==> src/rtl/mux_tree_pipeline_pkg.sv <==
// ---------------------------------------------------------------------------
// mux_tree_pipeline_pkg
//   Shared types and elaboration-time helpers for the pipelined mux tree.
//   - stage_hs_t   : valid/ready pair that every tree stage exports
//   - is_pow2      : legal-width check for the input word
//   - sel_width    : index width (= number of tree levels) for a word width
//   - level_offset : bit offset of a level's data slice inside the flattened
//                    data chain (level 0 = input word, last level = 1 bit)
// ---------------------------------------------------------------------------
package mux_tree_pipeline_pkg;

  // Each stage drives its own valid downstream and its ready term upstream.
  typedef struct packed {
    logic valid;
    logic ready;
  } stage_hs_t;

  function automatic bit is_pow2(int n);
    return (n >= 2) && ((n & (n - 1)) == 0);
  endfunction

  function automatic int sel_width(int n);
    return (n < 2) ? 1 : $clog2(n);
  endfunction

  // Widths halve per level, so level k starts at N + N/2 + ... = 2N - 2(N>>k).
  function automatic int level_offset(int n, int k);
    return 2 * n - 2 * (n >> k);
  endfunction

endpackage

==> src/rtl/mux_tree_pipeline_if.sv <==
// ---------------------------------------------------------------------------
// mux_tree_pipeline_if
//   Handshake bundle between the capture side and the single-bit consumer.
//   Signals:
//     flush              synchronous drop of all in-flight items
//     in_valid/in_ready  input handshake
//     in_data, in_idx    word to select from and bit index
//     out_valid/out_ready output handshake
//     out_data, out_idx  selected bit and echoed index
//   Modports:
//     master : the side that drives items in and consumes results
//     slave  : the mux tree itself
// ---------------------------------------------------------------------------
interface mux_tree_pipeline_if #(
  parameter int NUM_INPUTS = 16
);
  import mux_tree_pipeline_pkg::*;

  localparam int SEL_W = sel_width(NUM_INPUTS);

  logic                  flush;
  logic                  in_valid;
  logic                  in_ready;
  logic [NUM_INPUTS-1:0] in_data;
  logic [SEL_W-1:0]      in_idx;
  logic                  out_valid;
  logic                  out_ready;
  logic                  out_data;
  logic [SEL_W-1:0]      out_idx;

  modport master (
    output flush, in_valid, in_data, in_idx, out_ready,
    input  in_ready, out_valid, out_data, out_idx
  );

  modport slave (
    input  flush, in_valid, in_data, in_idx, out_ready,
    output in_ready, out_valid, out_data, out_idx
  );

endinterface

==> src/rtl/mux_tree_pipeline_stage.sv <==
// ---------------------------------------------------------------------------
// mux_submodule
//   One halving mux level: z[i] = sel ? a[2i+1] : a[2i].
//   Ports: a_i (IN_W bits), sel_i (1), z_o (IN_W/2 bits)
// ---------------------------------------------------------------------------
module mux_submodule #(
  parameter int IN_W = 2
) (
  input  logic [IN_W-1:0]   a_i,
  input  logic              sel_i,
  output logic [IN_W/2-1:0] z_o
);

  always_comb begin
    z_o = '0;
    for (int i = 0; i < IN_W / 2; i++) begin
      z_o[i] = sel_i ? a_i[2*i+1] : a_i[2*i];
    end
  end

endmodule

// ---------------------------------------------------------------------------
// mux_tree_stage
//   One registered level of the tree: a mux_submodule steered by bit LEVEL of
//   the item's index, followed by valid/data/idx registers.
//   Ports:
//     clk, rst_n  clock, async active-low reset
//     flush_i     clears the stage valid (beats any load)
//     valid_i     incoming item valid from upstream
//     data_i      IN_W-bit slice from upstream
//     idx_i       full index travelling with the item
//     rdyNext_i   ready of the downstream stage (or consumer)
//     data_o      IN_W/2-bit registered slice
//     idx_o       registered index
//     hs_o        {valid_q, ready term} of this stage
// ---------------------------------------------------------------------------
module mux_tree_stage
  import mux_tree_pipeline_pkg::*;
#(
  parameter int IN_W  = 2,
  parameter int SEL_W = 1,
  parameter int LEVEL = 0
) (
  input  logic              clk,
  input  logic              rst_n,
  input  logic              flush_i,
  input  logic              valid_i,
  input  logic [IN_W-1:0]   data_i,
  input  logic [SEL_W-1:0]  idx_i,
  input  logic              rdyNext_i,
  output logic [IN_W/2-1:0] data_o,
  output logic [SEL_W-1:0]  idx_o,
  output stage_hs_t         hs_o
);

  localparam int OUT_W = IN_W / 2;

  logic             valid_q, valid_d;
  logic [OUT_W-1:0] data_q, data_d;
  logic [SEL_W-1:0] idx_q, idx_d;
  logic [OUT_W-1:0] muxOut;
  logic             rdy;

  mux_submodule #(.IN_W(IN_W)) u_mux (
    .a_i   (data_i),
    .sel_i (idx_i[LEVEL]),
    .z_o   (muxOut)
  );

  // An empty slot always accepts, which is what collapses bubbles while the
  // consumer is stalled.
  assign rdy = !valid_q || rdyNext_i;

  // Payload registers only move when a real item arrives; an invalid slot
  // keeps its stale contents so the output stays quiet between items.
  always_comb begin
    valid_d = valid_q;
    data_d  = data_q;
    idx_d   = idx_q;
    if (flush_i) begin
      valid_d = 1'b0;
    end else if (rdy) begin
      valid_d = valid_i;
      if (valid_i) begin
        data_d = muxOut;
        idx_d  = idx_i;
      end
    end
  end

  always_ff @(posedge clk or negedge rst_n) begin
    if (!rst_n) begin
      valid_q <= 1'b0;
      data_q  <= '0;
      idx_q   <= '0;
    end else begin
      valid_q <= valid_d;
      data_q  <= data_d;
      idx_q   <= idx_d;
    end
  end

  assign data_o     = data_q;
  assign idx_o      = idx_q;
  assign hs_o.valid = valid_q;
  assign hs_o.ready = rdy;

endmodule

==> src/rtl/mux_tree_pipeline.sv <==
// ---------------------------------------------------------------------------
// mux_tree_pipeline
//   Registered, handshaked NUM_INPUTS:1 bit selector. SEL_W cascaded halving
//   mux stages, each with its own valid/ready register slice; throughput one
//   item per cycle, latency SEL_W cycles when unstalled.
//   Ports:
//     clk    clock, all state on the rising edge
//     rst_n  asynchronous active-low reset
//     bus    mux_tree_pipeline_if.slave (flush, in_*, out_*)
// ---------------------------------------------------------------------------
module mux_tree_pipeline
  import mux_tree_pipeline_pkg::*;
#(
  parameter int NUM_INPUTS = 16
) (
  input  logic                 clk,
  input  logic                 rst_n,
  mux_tree_pipeline_if.slave   bus
);

  localparam int SEL_W   = sel_width(NUM_INPUTS);
  localparam int CHAIN_W = 2 * NUM_INPUTS - 1;

  if (!is_pow2(NUM_INPUTS)) begin : g_param_check
    $error("mux_tree_pipeline: NUM_INPUTS=%0d must be a power of two >= 2", NUM_INPUTS);
  end

  // All level data slices packed back to back: input word first, the single
  // selected bit in the top position.
  logic [CHAIN_W-1:0] dataChain;
  logic [SEL_W-1:0]   idxChain [0:SEL_W];
  stage_hs_t          hsChain  [0:SEL_W-1];
  logic               acceptIn;

  // Flush blocks acceptance so the item offered in the flush cycle is dropped.
  assign bus.in_ready = hsChain[0].ready && !bus.flush;
  assign acceptIn     = bus.in_valid && bus.in_ready;

  assign dataChain[NUM_INPUTS-1:0] = bus.in_data;
  assign idxChain[0]               = bus.in_idx;

  for (genvar k = 0; k < SEL_W; k++) begin : g_stage
    localparam int IN_W    = NUM_INPUTS >> k;
    localparam int OFF_IN  = level_offset(NUM_INPUTS, k);
    localparam int OFF_OUT = level_offset(NUM_INPUTS, k + 1);

    logic validIn;
    logic rdyNext;

    if (k == 0) begin : g_first
      assign validIn = acceptIn;
    end else begin : g_mid
      assign validIn = hsChain[k-1].valid;
    end

    if (k == SEL_W - 1) begin : g_last
      assign rdyNext = bus.out_ready;
    end else begin : g_inner
      assign rdyNext = hsChain[k+1].ready;
    end

    mux_tree_stage #(
      .IN_W  (IN_W),
      .SEL_W (SEL_W),
      .LEVEL (k)
    ) u_stage (
      .clk       (clk),
      .rst_n     (rst_n),
      .flush_i   (bus.flush),
      .valid_i   (validIn),
      .data_i    (dataChain[OFF_IN +: IN_W]),
      .idx_i     (idxChain[k]),
      .rdyNext_i (rdyNext),
      .data_o    (dataChain[OFF_OUT +: IN_W/2]),
      .idx_o     (idxChain[k+1]),
      .hs_o      (hsChain[k])
    );
  end

  assign bus.out_valid = hsChain[SEL_W-1].valid;
  assign bus.out_data  = dataChain[CHAIN_W-1];
  assign bus.out_idx   = idxChain[SEL_W];

endmodule
==> src/flat_wrapper.sv <==
// flat-port wrapper written by rule: the top's interface ports become plain ports
module mux_tree_pipeline_flat import mux_tree_pipeline_pkg::*;
#(
  parameter int NUM_INPUTS = 16
)
  (clk, rst_n, bus_flush, bus_in_valid, bus_in_data, bus_in_idx, bus_out_ready, bus_in_ready, bus_out_valid, bus_out_data, bus_out_idx);
  mux_tree_pipeline_if #(.NUM_INPUTS(NUM_INPUTS)) bus_i ();
  input  logic clk;
  input  logic rst_n;
  input wire logic [$bits(bus_i.flush)-1:0] bus_flush;
  input wire logic [$bits(bus_i.in_valid)-1:0] bus_in_valid;
  input wire logic [$bits(bus_i.in_data)-1:0] bus_in_data;
  input wire logic [$bits(bus_i.in_idx)-1:0] bus_in_idx;
  input wire logic [$bits(bus_i.out_ready)-1:0] bus_out_ready;
  output wire logic [$bits(bus_i.in_ready)-1:0] bus_in_ready;
  output wire logic [$bits(bus_i.out_valid)-1:0] bus_out_valid;
  output wire logic [$bits(bus_i.out_data)-1:0] bus_out_data;
  output wire logic [$bits(bus_i.out_idx)-1:0] bus_out_idx;
  assign bus_i.flush = bus_flush;
  assign bus_i.in_valid = bus_in_valid;
  assign bus_i.in_data = bus_in_data;
  assign bus_i.in_idx = bus_in_idx;
  assign bus_i.out_ready = bus_out_ready;
  assign bus_in_ready = bus_i.in_ready;
  assign bus_out_valid = bus_i.out_valid;
  assign bus_out_data = bus_i.out_data;
  assign bus_out_idx = bus_i.out_idx;
  mux_tree_pipeline #(.NUM_INPUTS(NUM_INPUTS)) u_core (.clk(clk), .rst_n(rst_n), .bus(bus_i));
endmodule
==> config.mk <==
export PLATFORM = asap7
export DESIGN_NAME = mux_tree_pipeline_flat
export DESIGN_NICKNAME = d
export VERILOG_FILES = /design/src/rtl/mux_tree_pipeline_pkg.sv /design/src/rtl/mux_tree_pipeline_if.sv /design/src/rtl/mux_tree_pipeline_stage.sv /design/src/rtl/mux_tree_pipeline.sv /design/src/flat_wrapper.sv
export SDC_FILE = /design/constraint.sdc
export NUM_CORES = 1
export LEC_CHECK = 0
export BUFFER_PORTS_ARGS = -buffer_cell BUFx2_ASAP7_75t_R
export CORE_AREA = 2 2 8.9 9.1
export CORNER = WC
export DETAILED_ROUTE_END_ITERATION = 16
export DIE_AREA = 0 0 10.9 11.1
export GPL_TIMING_DRIVEN = 0
export PLACE_DENSITY = 0.81
export SETUP_SLACK_MARGIN = 40.0
export SLEW_MARGIN = 20
export SYNTH_ARGS = -nofsm -noshare
export SYNTH_HDL_FRONTEND = slang
export SYNTH_HIERARCHICAL = 1
export SYNTH_MINIMUM_KEEP_SIZE = 0
export SYNTH_SLANG_ARGS = --single-unit
==> constraint.sdc <==
# times in ps, capacitances in fF
create_clock -name clk -period 1930 [get_ports clk]
set_input_delay 193 -clock clk [delete_from_list [all_inputs] [get_ports clk]]
set_output_delay 193 -clock clk [all_outputs]
set_load 3 [all_outputs]
# Yosys cells after proc, flatten, opt, wreduce, memory -nomap -nowiden
# Index checks and enable logic that the tools add are counted.
[totals]
register_bits = 35
in_bits = 25
out_inout_bits = 7
word_cells = 55
[op_classes]
n_mux = 23
bitwise = 1
n_reduce_logical = 19
[ops]
columns = ["operator", "n"]
rows = [
  ["1-bit 2-to-1 mux", 23],
  ["3-bit AND reduction", 4],
  ["2-bit nonzero test", 4],
  ["1-bit logical NOT", 5],
  ["1-bit logical OR", 4],
  ["1-bit logical AND", 2],
  ["1-bit inverter", 1],
]

# Longest topological paths before layout
# Gate-level depths: netlist of run 1.
[depth]
ltp_word = 9
ltp_mapped = 16
depth_no_buf = 9

# Hierarchy
# Netlist of run 1, hierarchy kept.
[modules_own_cells]
columns = ["module", "instances", "cells_each", "area_per_inst_um2", "seq_area_each_um2"]
rows = [
  ["mux_tree_stage (u_core.g_stage[0].u_stage)", 1, 62, 9.433, 4.928],
  ["mux_tree_stage (u_core.g_stage[1].u_stage)", 1, 44, 6.678, 3.412],
  ["mux_tree_stage (u_core.g_stage[2].u_stage)", 1, 35, 4.870, 2.654],
  ["mux_tree_stage (u_core.g_stage[3].u_stage)", 1, 31, 4.243, 2.274],
  ["mux_submodule (u_core.g_stage[0].u_stage.u_mux)", 1, 17, 1.575, 0.000],
  ["mux_submodule (u_core.g_stage[1].u_stage.u_mux)", 1, 9, 0.802, 0.000],
  ["mux_submodule (u_core.g_stage[2].u_stage.u_mux)", 1, 5, 0.423, 0.000],
  ["mux_submodule (u_core.g_stage[3].u_stage.u_mux)", 1, 3, 0.292, 0.000],
  ["mux_tree_pipeline", 1, 3, 0.248, 0.000],
]

# Worst setup path after synthesis of run 1
# No wires, ideal clock.
[synth_path]
path_kind = "input port to output port"
startpoint = "in bus_out_ready"
endpoint = "out bus_in_ready"
t_arrival_ps = 574.7
t_required_ps = 1737.0
slack_ps = 1162.3
cell_stages = 13
path_buffers = 6
path_cell_list = "NOR2x2 -> INVx3 -> BUFx2 -> NOR2x2 -> INVx3 -> BUFx2 -> OR2x6 -> BUFx12f -> BUFx2 -> OR2x6 -> BUFx12f -> BUFx2 -> AND2x2"
[synth_between]
elab_chain_len = 5
[synth_rtl]
columns = ["item", "line", "text"]
rows = [
  ["from (decl)", "flat_wrapper.sv:14", "input wire logic [$bits(bus_i.out_ready)-1:0] bus_out_ready;"],
  ["1-bit logical OR", "mux_tree_pipeline_stage.sv:73", "assign rdy = !valid_q || rdyNext_i;"],
  ["named net u_core.g_stage[3].u_stage.rdy", "mux_tree_pipeline_stage.sv:63", "logic rdy;"],
  ["1-bit logical OR", "mux_tree_pipeline_stage.sv:73", ""],
  ["named net u_core.g_stage[2].u_stage.rdy", "mux_tree_pipeline_stage.sv:63", ""],
  ["1-bit logical OR", "mux_tree_pipeline_stage.sv:73", ""],
  ["named net u_core.g_stage[1].u_stage.rdy", "mux_tree_pipeline_stage.sv:63", ""],
  ["1-bit logical OR", "mux_tree_pipeline_stage.sv:73", ""],
  ["named net u_core.g_stage[0].u_stage.rdy", "mux_tree_pipeline_stage.sv:63", ""],
  ["1-bit logical AND", "mux_tree_pipeline.sv:36", "assign bus.in_ready = hsChain[0].ready && !bus.flush;"],
  ["to (decl)", "flat_wrapper.sv:15", "output wire logic [$bits(bus_i.in_ready)-1:0] bus_in_ready;"],
]
# The timed path passes the listed nets, and every way through them passes these cells.

# Worst setup path after layout of run 1
# Ends and elaborated chain as after synthesis.

==> metrics.yaml, run 1 <==
outcome: "complete, no violations"
ant_nets: 0
r2r_end: "u_core/g_stage[0].u_stage/data_o[3]"
worstHoldPathType: "reg2reg"
crit_arrival_ps: 654
mappedNetlistArea_um2: 28.6
wl_per_cell_um: 1.42
min_path_cells: 2
rows: 25
die_w_um: 10.9
antenna_cells: 0
rsz0062_at_grt: "false"
crit_path_end_kind: "output pin"
crit_path_frequent_cell: "BUFx2"
yosysTopAreaCellShare: 0.465
yosysSeqAreaShare: 0.465
grt_usage: 0.0479
root_buffer: "BUFx2"
synth_area_leaders: "DFFASRHQNx1 46%, AO21x2 16%, AND4x1 9.6%"
ys_types: 22
synth-seq-cells: 35
ir_drop_v: 0.000268
hpwl_um: 391
core_area_um2: 45.9
firstDrtPassIters: 2
synthArstFlopShare: 1.00
cts_buffers: 5
tightestPinTransition_ps: 224
pre_cts_slack_ps: 1087
hold_buffers: 0
hold_end: "u_core/g_stage[0].u_stage/data_o[1]"
crit_path_start: "bus_out_ready"
die-area_um2: 121
drc: 0
gp_routability_congestion: 0.540
cap_violations: 0
totalWireLength_um: 467
synth_common_cells: "44 x AO21x2, 44 x INVx1, 35 x DFFASRHQNx1"
setup_tns_ps: 0
cp_slowest_stage_delay_ps: 47
syn-mean-instance-area_um2: 0.137
reg2reg_slack_ps: 1248
slew_violations: 0
syn_to_final_growth_pct: 20.5
clock_latency_ps: 75
fmax_mhz: 1180
fin_nets: 303
yosys_warnings: 41
portBuffers: 31
hold_ws_ps: 101
htreeDepth: 2
yosys.area.top_type: "DFFASRHQNx1"
viasPerCell: 5.74
cts.path.max_buffers: 2
dr_wl_m4_um: 45
io_pins: 32
reg2reg_from: "u_core/g_stage[3].u_stage/valid_q"
vias: 1887
synthFlopType: "DFFASRHQNx1"
cts_tree: "built"
r2r_cells: 16
cts_resized: 0
die_y_um: 11.1
fin_crit_sh: 0.439
power.density_nw_per_um2: 1130
cts_setup_buffers: 0
grt_first_pass_wirelength_um: 762
required_ps: 1737
clock_skew_ps: 7.28
m3_length_um: 243
hp-start: "u_core/g_stage[0].u_stage/data_o[1]"
drive_above_1_share: 0.473
clk_pin_slew_ps: 44
grt_max_degree: 36
setup_ws_ps: 1083
crit_path_top_delay_cell: "OR2x6"
worstSetupPathType: "in2out"
p_total_mw: 0.0389
p_leak_nw: 369
overflow: 0
finalSetupViolations: 0
startpoint_type: "input port"
crit_path_max_fanout: 10
cts.sinks: 35
report.final.hold_viol_count: 0
drt_iter0_markers: 28
min_period_ps: 847
m2_length_um: 161
grt_pass1_vias: 1820
start_util: 0.622
cp_num_buf_inv: 10
cp_top_family: "buffers and inverters"
crit_path_cell_trace: "BUFx2, NOR2x2, INVx3, BUFx2, NOR2x2, INVx3, BUFx2, OR2x6, BUFx12f, BUFx2, OR2x6, BUFx12f, BUFx2, AND2x2, BUFx2"
syn_inst: 209
slew_headroom: 0.301
## sequential cells by signal, indices dropped and copies added, names as in the netlist
name,cells
u_core/g_stage.u_stage/idx_o,16
u_core/g_stage.u_stage/data_o,15
u_core/g_stage.u_stage/valid_q,4
## layout by cell type (no fill, tap or decap)
master	count
TIEHIx1	35
AO21x2	44
AND4x1	27
BUFx2	46
INVx3	4
OR3x1	2
DFFASRHQNx1	35
AND4x2	4
BUFx12f	2
BUFx8	2
INVx2	2
AND2x4	1
AND3x2	1
AOI21x1	2
AO21x1	2
OA21x2	2
AND2x2	15
OR2x6	2
BUFx6f	1
NAND3x2	2
NOR2x2	2
INVx1	44
BUFx3	2
## stage by stage
step | cells | utilization | cell area (um^2)
after detailed placement | 321 | 0.732 | 33.6
after floorplan | 240 | - | 29.9
after global placement | 321 | 0.732 | 33.6
after global routing | 329 | 0.750 | 34.4
final | 329 | 0.750 | 34.4
after CTS | 329 | 0.750 | 34.4
## worst max-delay path by stage
stage / endpoint / cells past startpoint
final: bus_in_ready / 15
after global routing: bus_in_ready / 15
after CTS: bus_in_ready / 15
after detailed placement: bus_in_ready / 15
after global placement: bus_in_ready / 15
after floorplan: bus_in_ready / 13
## where the power goes
group / internal [mW] / switching [mW]
combinational: 0.00578 / 0.00540
sequential: 0.0162 / 0.000827
clock: 0.00517 / 0.00512
total: 0.0272 / 0.0113
## worst register-to-register path: stages, from the launching register on
cell and delay (ps):
DFFASRHQNx1 107, NOR2x2 33, INVx3 22, BUFx2 34, NOR2x2 20, INVx3 24, BUFx2 32, OR2x6 34
BUFx12f 28, BUFx2 27, OR2x6 37, BUFx12f 31, BUFx2 28, AND3x2 57, BUFx2 57, AND4x2 58
AO21x2 25
## kinds of logic (layout without fill, tap and decap cells)
| group | after synthesis | in the layout | share of synthesized area |
|---|---|---|---|
| compound gates | 50 | 50 | 0.179 |
| buf+inv | 64 | 103 | 0.134 |
| flops | 35 | 35 | 0.465 |
| other cells | 4 | 35 | 0.00613 |
| simple gates | 56 | 56 | 0.216 |
## routing by layer
layer,part of all wire,track usage,up-vias
M7,0,0,-
M6,0,0,0
M5,0.036,0.0178,0
M4,0.096,0.0261,14
M3,0.52,0.106,76
M2,0.34,0.0826,1021
M1,-,-,776
## cell type report
cell class	count	area (um^2)
Sequential cell	35	13.3
Fill cell	261	11.5
Multi-Input combinational cell	106	11.3
Inverter	50	2.33
Timing Repair Buffer	31	2.26
Tie cell	35	1.53
Buffer	14	1.50
Tap cell	50	1.46
Clock buffer	8	0.787
No activity file was read; power rests on OpenSTA's default activity.
==> inputs of run 2 (changes only) <==
- ABC_AREA: unset -> 1
- CORE_AREA: 2 2 8.9 9.1 -> 2 2 9.8 10
- DIE_AREA: 0 0 10.9 11.1 -> 0 0 11.8 12
- PLACE_DENSITY: 0.81 -> 0.76
- clock period: 1930 -> 815 ps (I/O delays scaled with it)
==> run 2 against run 1 <==
Global-route usage fell by 0.48 points. Critical path depth is the same. Register-to-register slack worse by 1100 ps. Cell count increased by 21%. Clock skew down 0.053 ps. Critical endpoint unchanged.
==> metrics.yaml, run 2 <==
outcome: "complete, no violations"  # unchanged
grtUsagem3: 0.0977  # was 0.106
hpwl_um: 397  # was 391 um
cts_resized: 0  # unchanged
crit_path_end_kind: "output pin"  # unchanged
worstHoldPathType: "in2async"  # was reg2reg
drc: 0  # unchanged
synth.most_common_cell: "INVx1"
yosys_warnings: 41  # unchanged
clock_skew_ps: 7.22  # was 7.28 ps
rsz0062_at_grt: "false"  # unchanged
vias: 1963  # was 1887
setup_tns_ps: 0  # unchanged
power.density_nw_per_um2: 2690  # was 1130 nW/um^2
fin_nets: 363  # was 303
viasPerCell: 4.94  # was 5.74
syn_to_final_growth_pct: 19.3  # was 20.5%
synth_common_cells: "74 x INVx1, 62 x OAI21x1, 35 x DFFASRHQNx1"  # was 44 x AO21x2, 44 x INVx1, 35 x DFFASRHQNx1
cts_buffers: 5  # unchanged
worstSetupPathType: "reg2out"  # was in2out
p_leak_nw: 374  # was 369 nW
grt_first_pass_wirelength_um: 824  # was 762 um
crit_arrival_ps: 637  # was 654 ps
drive_above_1_share: 0.295  # was 0.473
gp_routability_congestion: 0.539  # was 0.540
portBuffers: 31  # unchanged
startpoint_type: "flop"  # was input port
grtUsagem4: 0.0207  # was 0.0261
start_util: 0.565  # was 0.622
report.final.hold_viol_count: 0  # unchanged
io_pins: 32  # unchanged
yosysSeqAreaShare: 0.389  # was 0.465
fin_crit_sh: 0.882
multi_input_area_um2: 15.0  # was 11.3 um^2
wl_per_cell_um: 1.16  # was 1.42 um
m3_length_um: 253  # was 243 um
finalSetupViolations: 0  # unchanged
layout_common_cells: "74 x INVx1, 62 x OAI21x1, 49 x BUFx2"  # was 46 x BUFx2, 44 x INVx1, 44 x AO21x2
yosys.area.top_type: "DFFASRHQNx1"  # unchanged
final_common_cell: "INVx1"  # was BUFx2
syn-mean-instance-area_um2: 0.129  # was 0.137 um^2
drt_iter0_markers: 45  # was 28
ir_drop_v: 0.000942  # was 0.000268 V
yosysTopAreaCellShare: 0.389  # was 0.465
totalWireLength_um: 460  # was 467 um
antenna_cells: 0  # unchanged
grt_pass1_vias: 2013  # was 1820
slew_headroom: 0.596  # was 0.301
slew_violations: 0  # unchanged
grt_usage: 0.0431  # was 0.0479
fin_area_um2: 40.7  # was 34.4 um^2
die-area_um2: 142  # was 121 um^2
rows: 29  # was 25
synthArstFlopShare: 1.00  # unchanged
cts_tree: "built"  # unchanged
crit_path_max_fanout: 8  # was 10
root_buffer: "BUFx2"  # unchanged
fillers: 357  # was 261
overflow: 0  # unchanged
clk_pin_slew_ps: 48  # was 44 ps
die_w_um: 11.8  # was 10.9 um
die_y_um: 12  # was 11.1 um
register_area_um2: 13.3  # unchanged
htreeDepth: 2  # unchanged
dr_wl_m4_um: 39  # was 45 um
synth-seq-cells: 35  # unchanged
p_total_mw: 0.109  # was 0.0389 mW
grt-busiest-layer: "M3"  # unchanged
core_area_um2: 60.5  # was 45.9 um^2
ys_types: 18  # was 22
largest_reg_flops: 16  # unchanged
synth_area_leaders: "DFFASRHQNx1 39%, OAI21x1 21%, NAND2x2 11%"  # was DFFASRHQNx1 46%, AO21x2 16%, AND4x1 9.6%
m2_length_um: 151  # was 161 um
mappedNetlistArea_um2: 34.1  # was 28.6 um^2
cap_violations: 0  # unchanged
ant_nets: 0  # unchanged
grt_max_degree: 36  # unchanged
tightestPinTransition_ps: 129  # was 224 ps
cts.path.max_buffers: 2  # unchanged
grt.m2_usage: 0.0719  # was 0.0826
fmax_mhz: 1390
syn_inst: 264  # was 209
placed_area_um2: 39.5  # was 33.6 um^2
firstDrtPassIters: 2  # unchanged
min_period_ps: 719
cts.sinks: 35  # unchanged
synthFlopType: "DFFASRHQNx1"  # unchanged
required_ps: 734  # was 1737 ps
clock_latency_ps: 75  # about the same
==> run 2: changes by cell type after synthesis, sizes merged, moves of 16 or more <==
cell	delta
AND4	-31
AO21	-46
NAND2	+53
INV	+33
OAI21	+62
AND2	-16
==> run 2: worst paths after layout <==
path / startpoint / endpoint / slack, ps / depth (start not counted)
max in group asynchronous: rst_n / u_core/g_stage[1].u_stage/idx_o[1] / 707 / 3
max reg2reg: u_core/g_stage[3].u_stage/valid_q / u_core/g_stage[0].u_stage/idx_o[1] / 113 / 18
min: rst_n / u_core/g_stage[0].u_stage/idx_o[1] / 22 / 2
min reg2reg: u_core/g_stage[1].u_stage/idx_o[1] / u_core/g_stage[2].u_stage/idx_o[1] / 91 / 3
max: u_core/g_stage[3].u_stage/valid_q / bus_in_ready / 96 / 15
min in group clk: bus_in_idx[3] / u_core/g_stage[0].u_stage/idx_o[3] / 26 / 3
==> run 2: power breakdown <==
part,internal [mW],switching (mW)
combinational,0.0154,0.0273
sequential,0.0412,0.00214
clock,0.0108,0.0123
total,0.0674,0.0418
==> run 2: logic make-up after synthesis <==
| family | share of synthesized area |
|---|---|
| AOI/OAI and AO/OA | 0.224 |
| buffers and inverters | 0.168 |
| DFF | 0.389 |
| and+or+nand+nor | 0.215 |
| other | 0.00512 |
==> run 2: what timing repair did <==
item                                   4_1_cts  5_1_grt
setup buffers                                0        2
hold buffers                                 0        1
endpoints found under the hold margin        0        7
setup endpoints to repair                    0        1
==> run 2: final cells by class <==
class / instances / area share
repair buffers: 36 / 0.0694
multi-input cells: 129 / 0.368
clock buffers: 8 / 0.0175
well taps: 58 / 0.0415
inverters: 84 / 0.109
tie cells: 35 / 0.0376
flip-flops and latches: 35 / 0.326
plain buffers: 12 / 0.0315
==> run 2: metal layers <==
layer / part of all wire / vias to the layer above
M3: 0.55 / 46
M5: 0.033 / 0
M7: 0 / -
M6: 0 / 0
M4: 0.085 / 13
M2: 0.33 / 1033
M1: - / 871
==> run 2: metrics by stage <==
stage	util	setup slack (ps)	hold slack (ps)	std cells
final	0.674	96.4	21.5	397
after global placement	0.653	86.0	94.2	384
after CTS	0.664	52.2	21.3	392
after detailed placement	0.653	82.3	95.1	384
after global routing	0.674	68.6	13.7	397
after floorplan	-	129	53.3	295
==> run 2: worst max-delay path, cell delays in order (launching register included) <==
cell and delay (ps):
DFFASRHQNx1 115, NOR2x2 52, INVx5 21, BUFx2 35, NOR2x2 44, INVx5 21
BUFx2 36, NOR2x2 26, INVx6 16, BUFx2 33, NOR2x2 34, INVx5 18
BUFx2 32, INVx2 15, NOR2x1 16, BUFx2 41
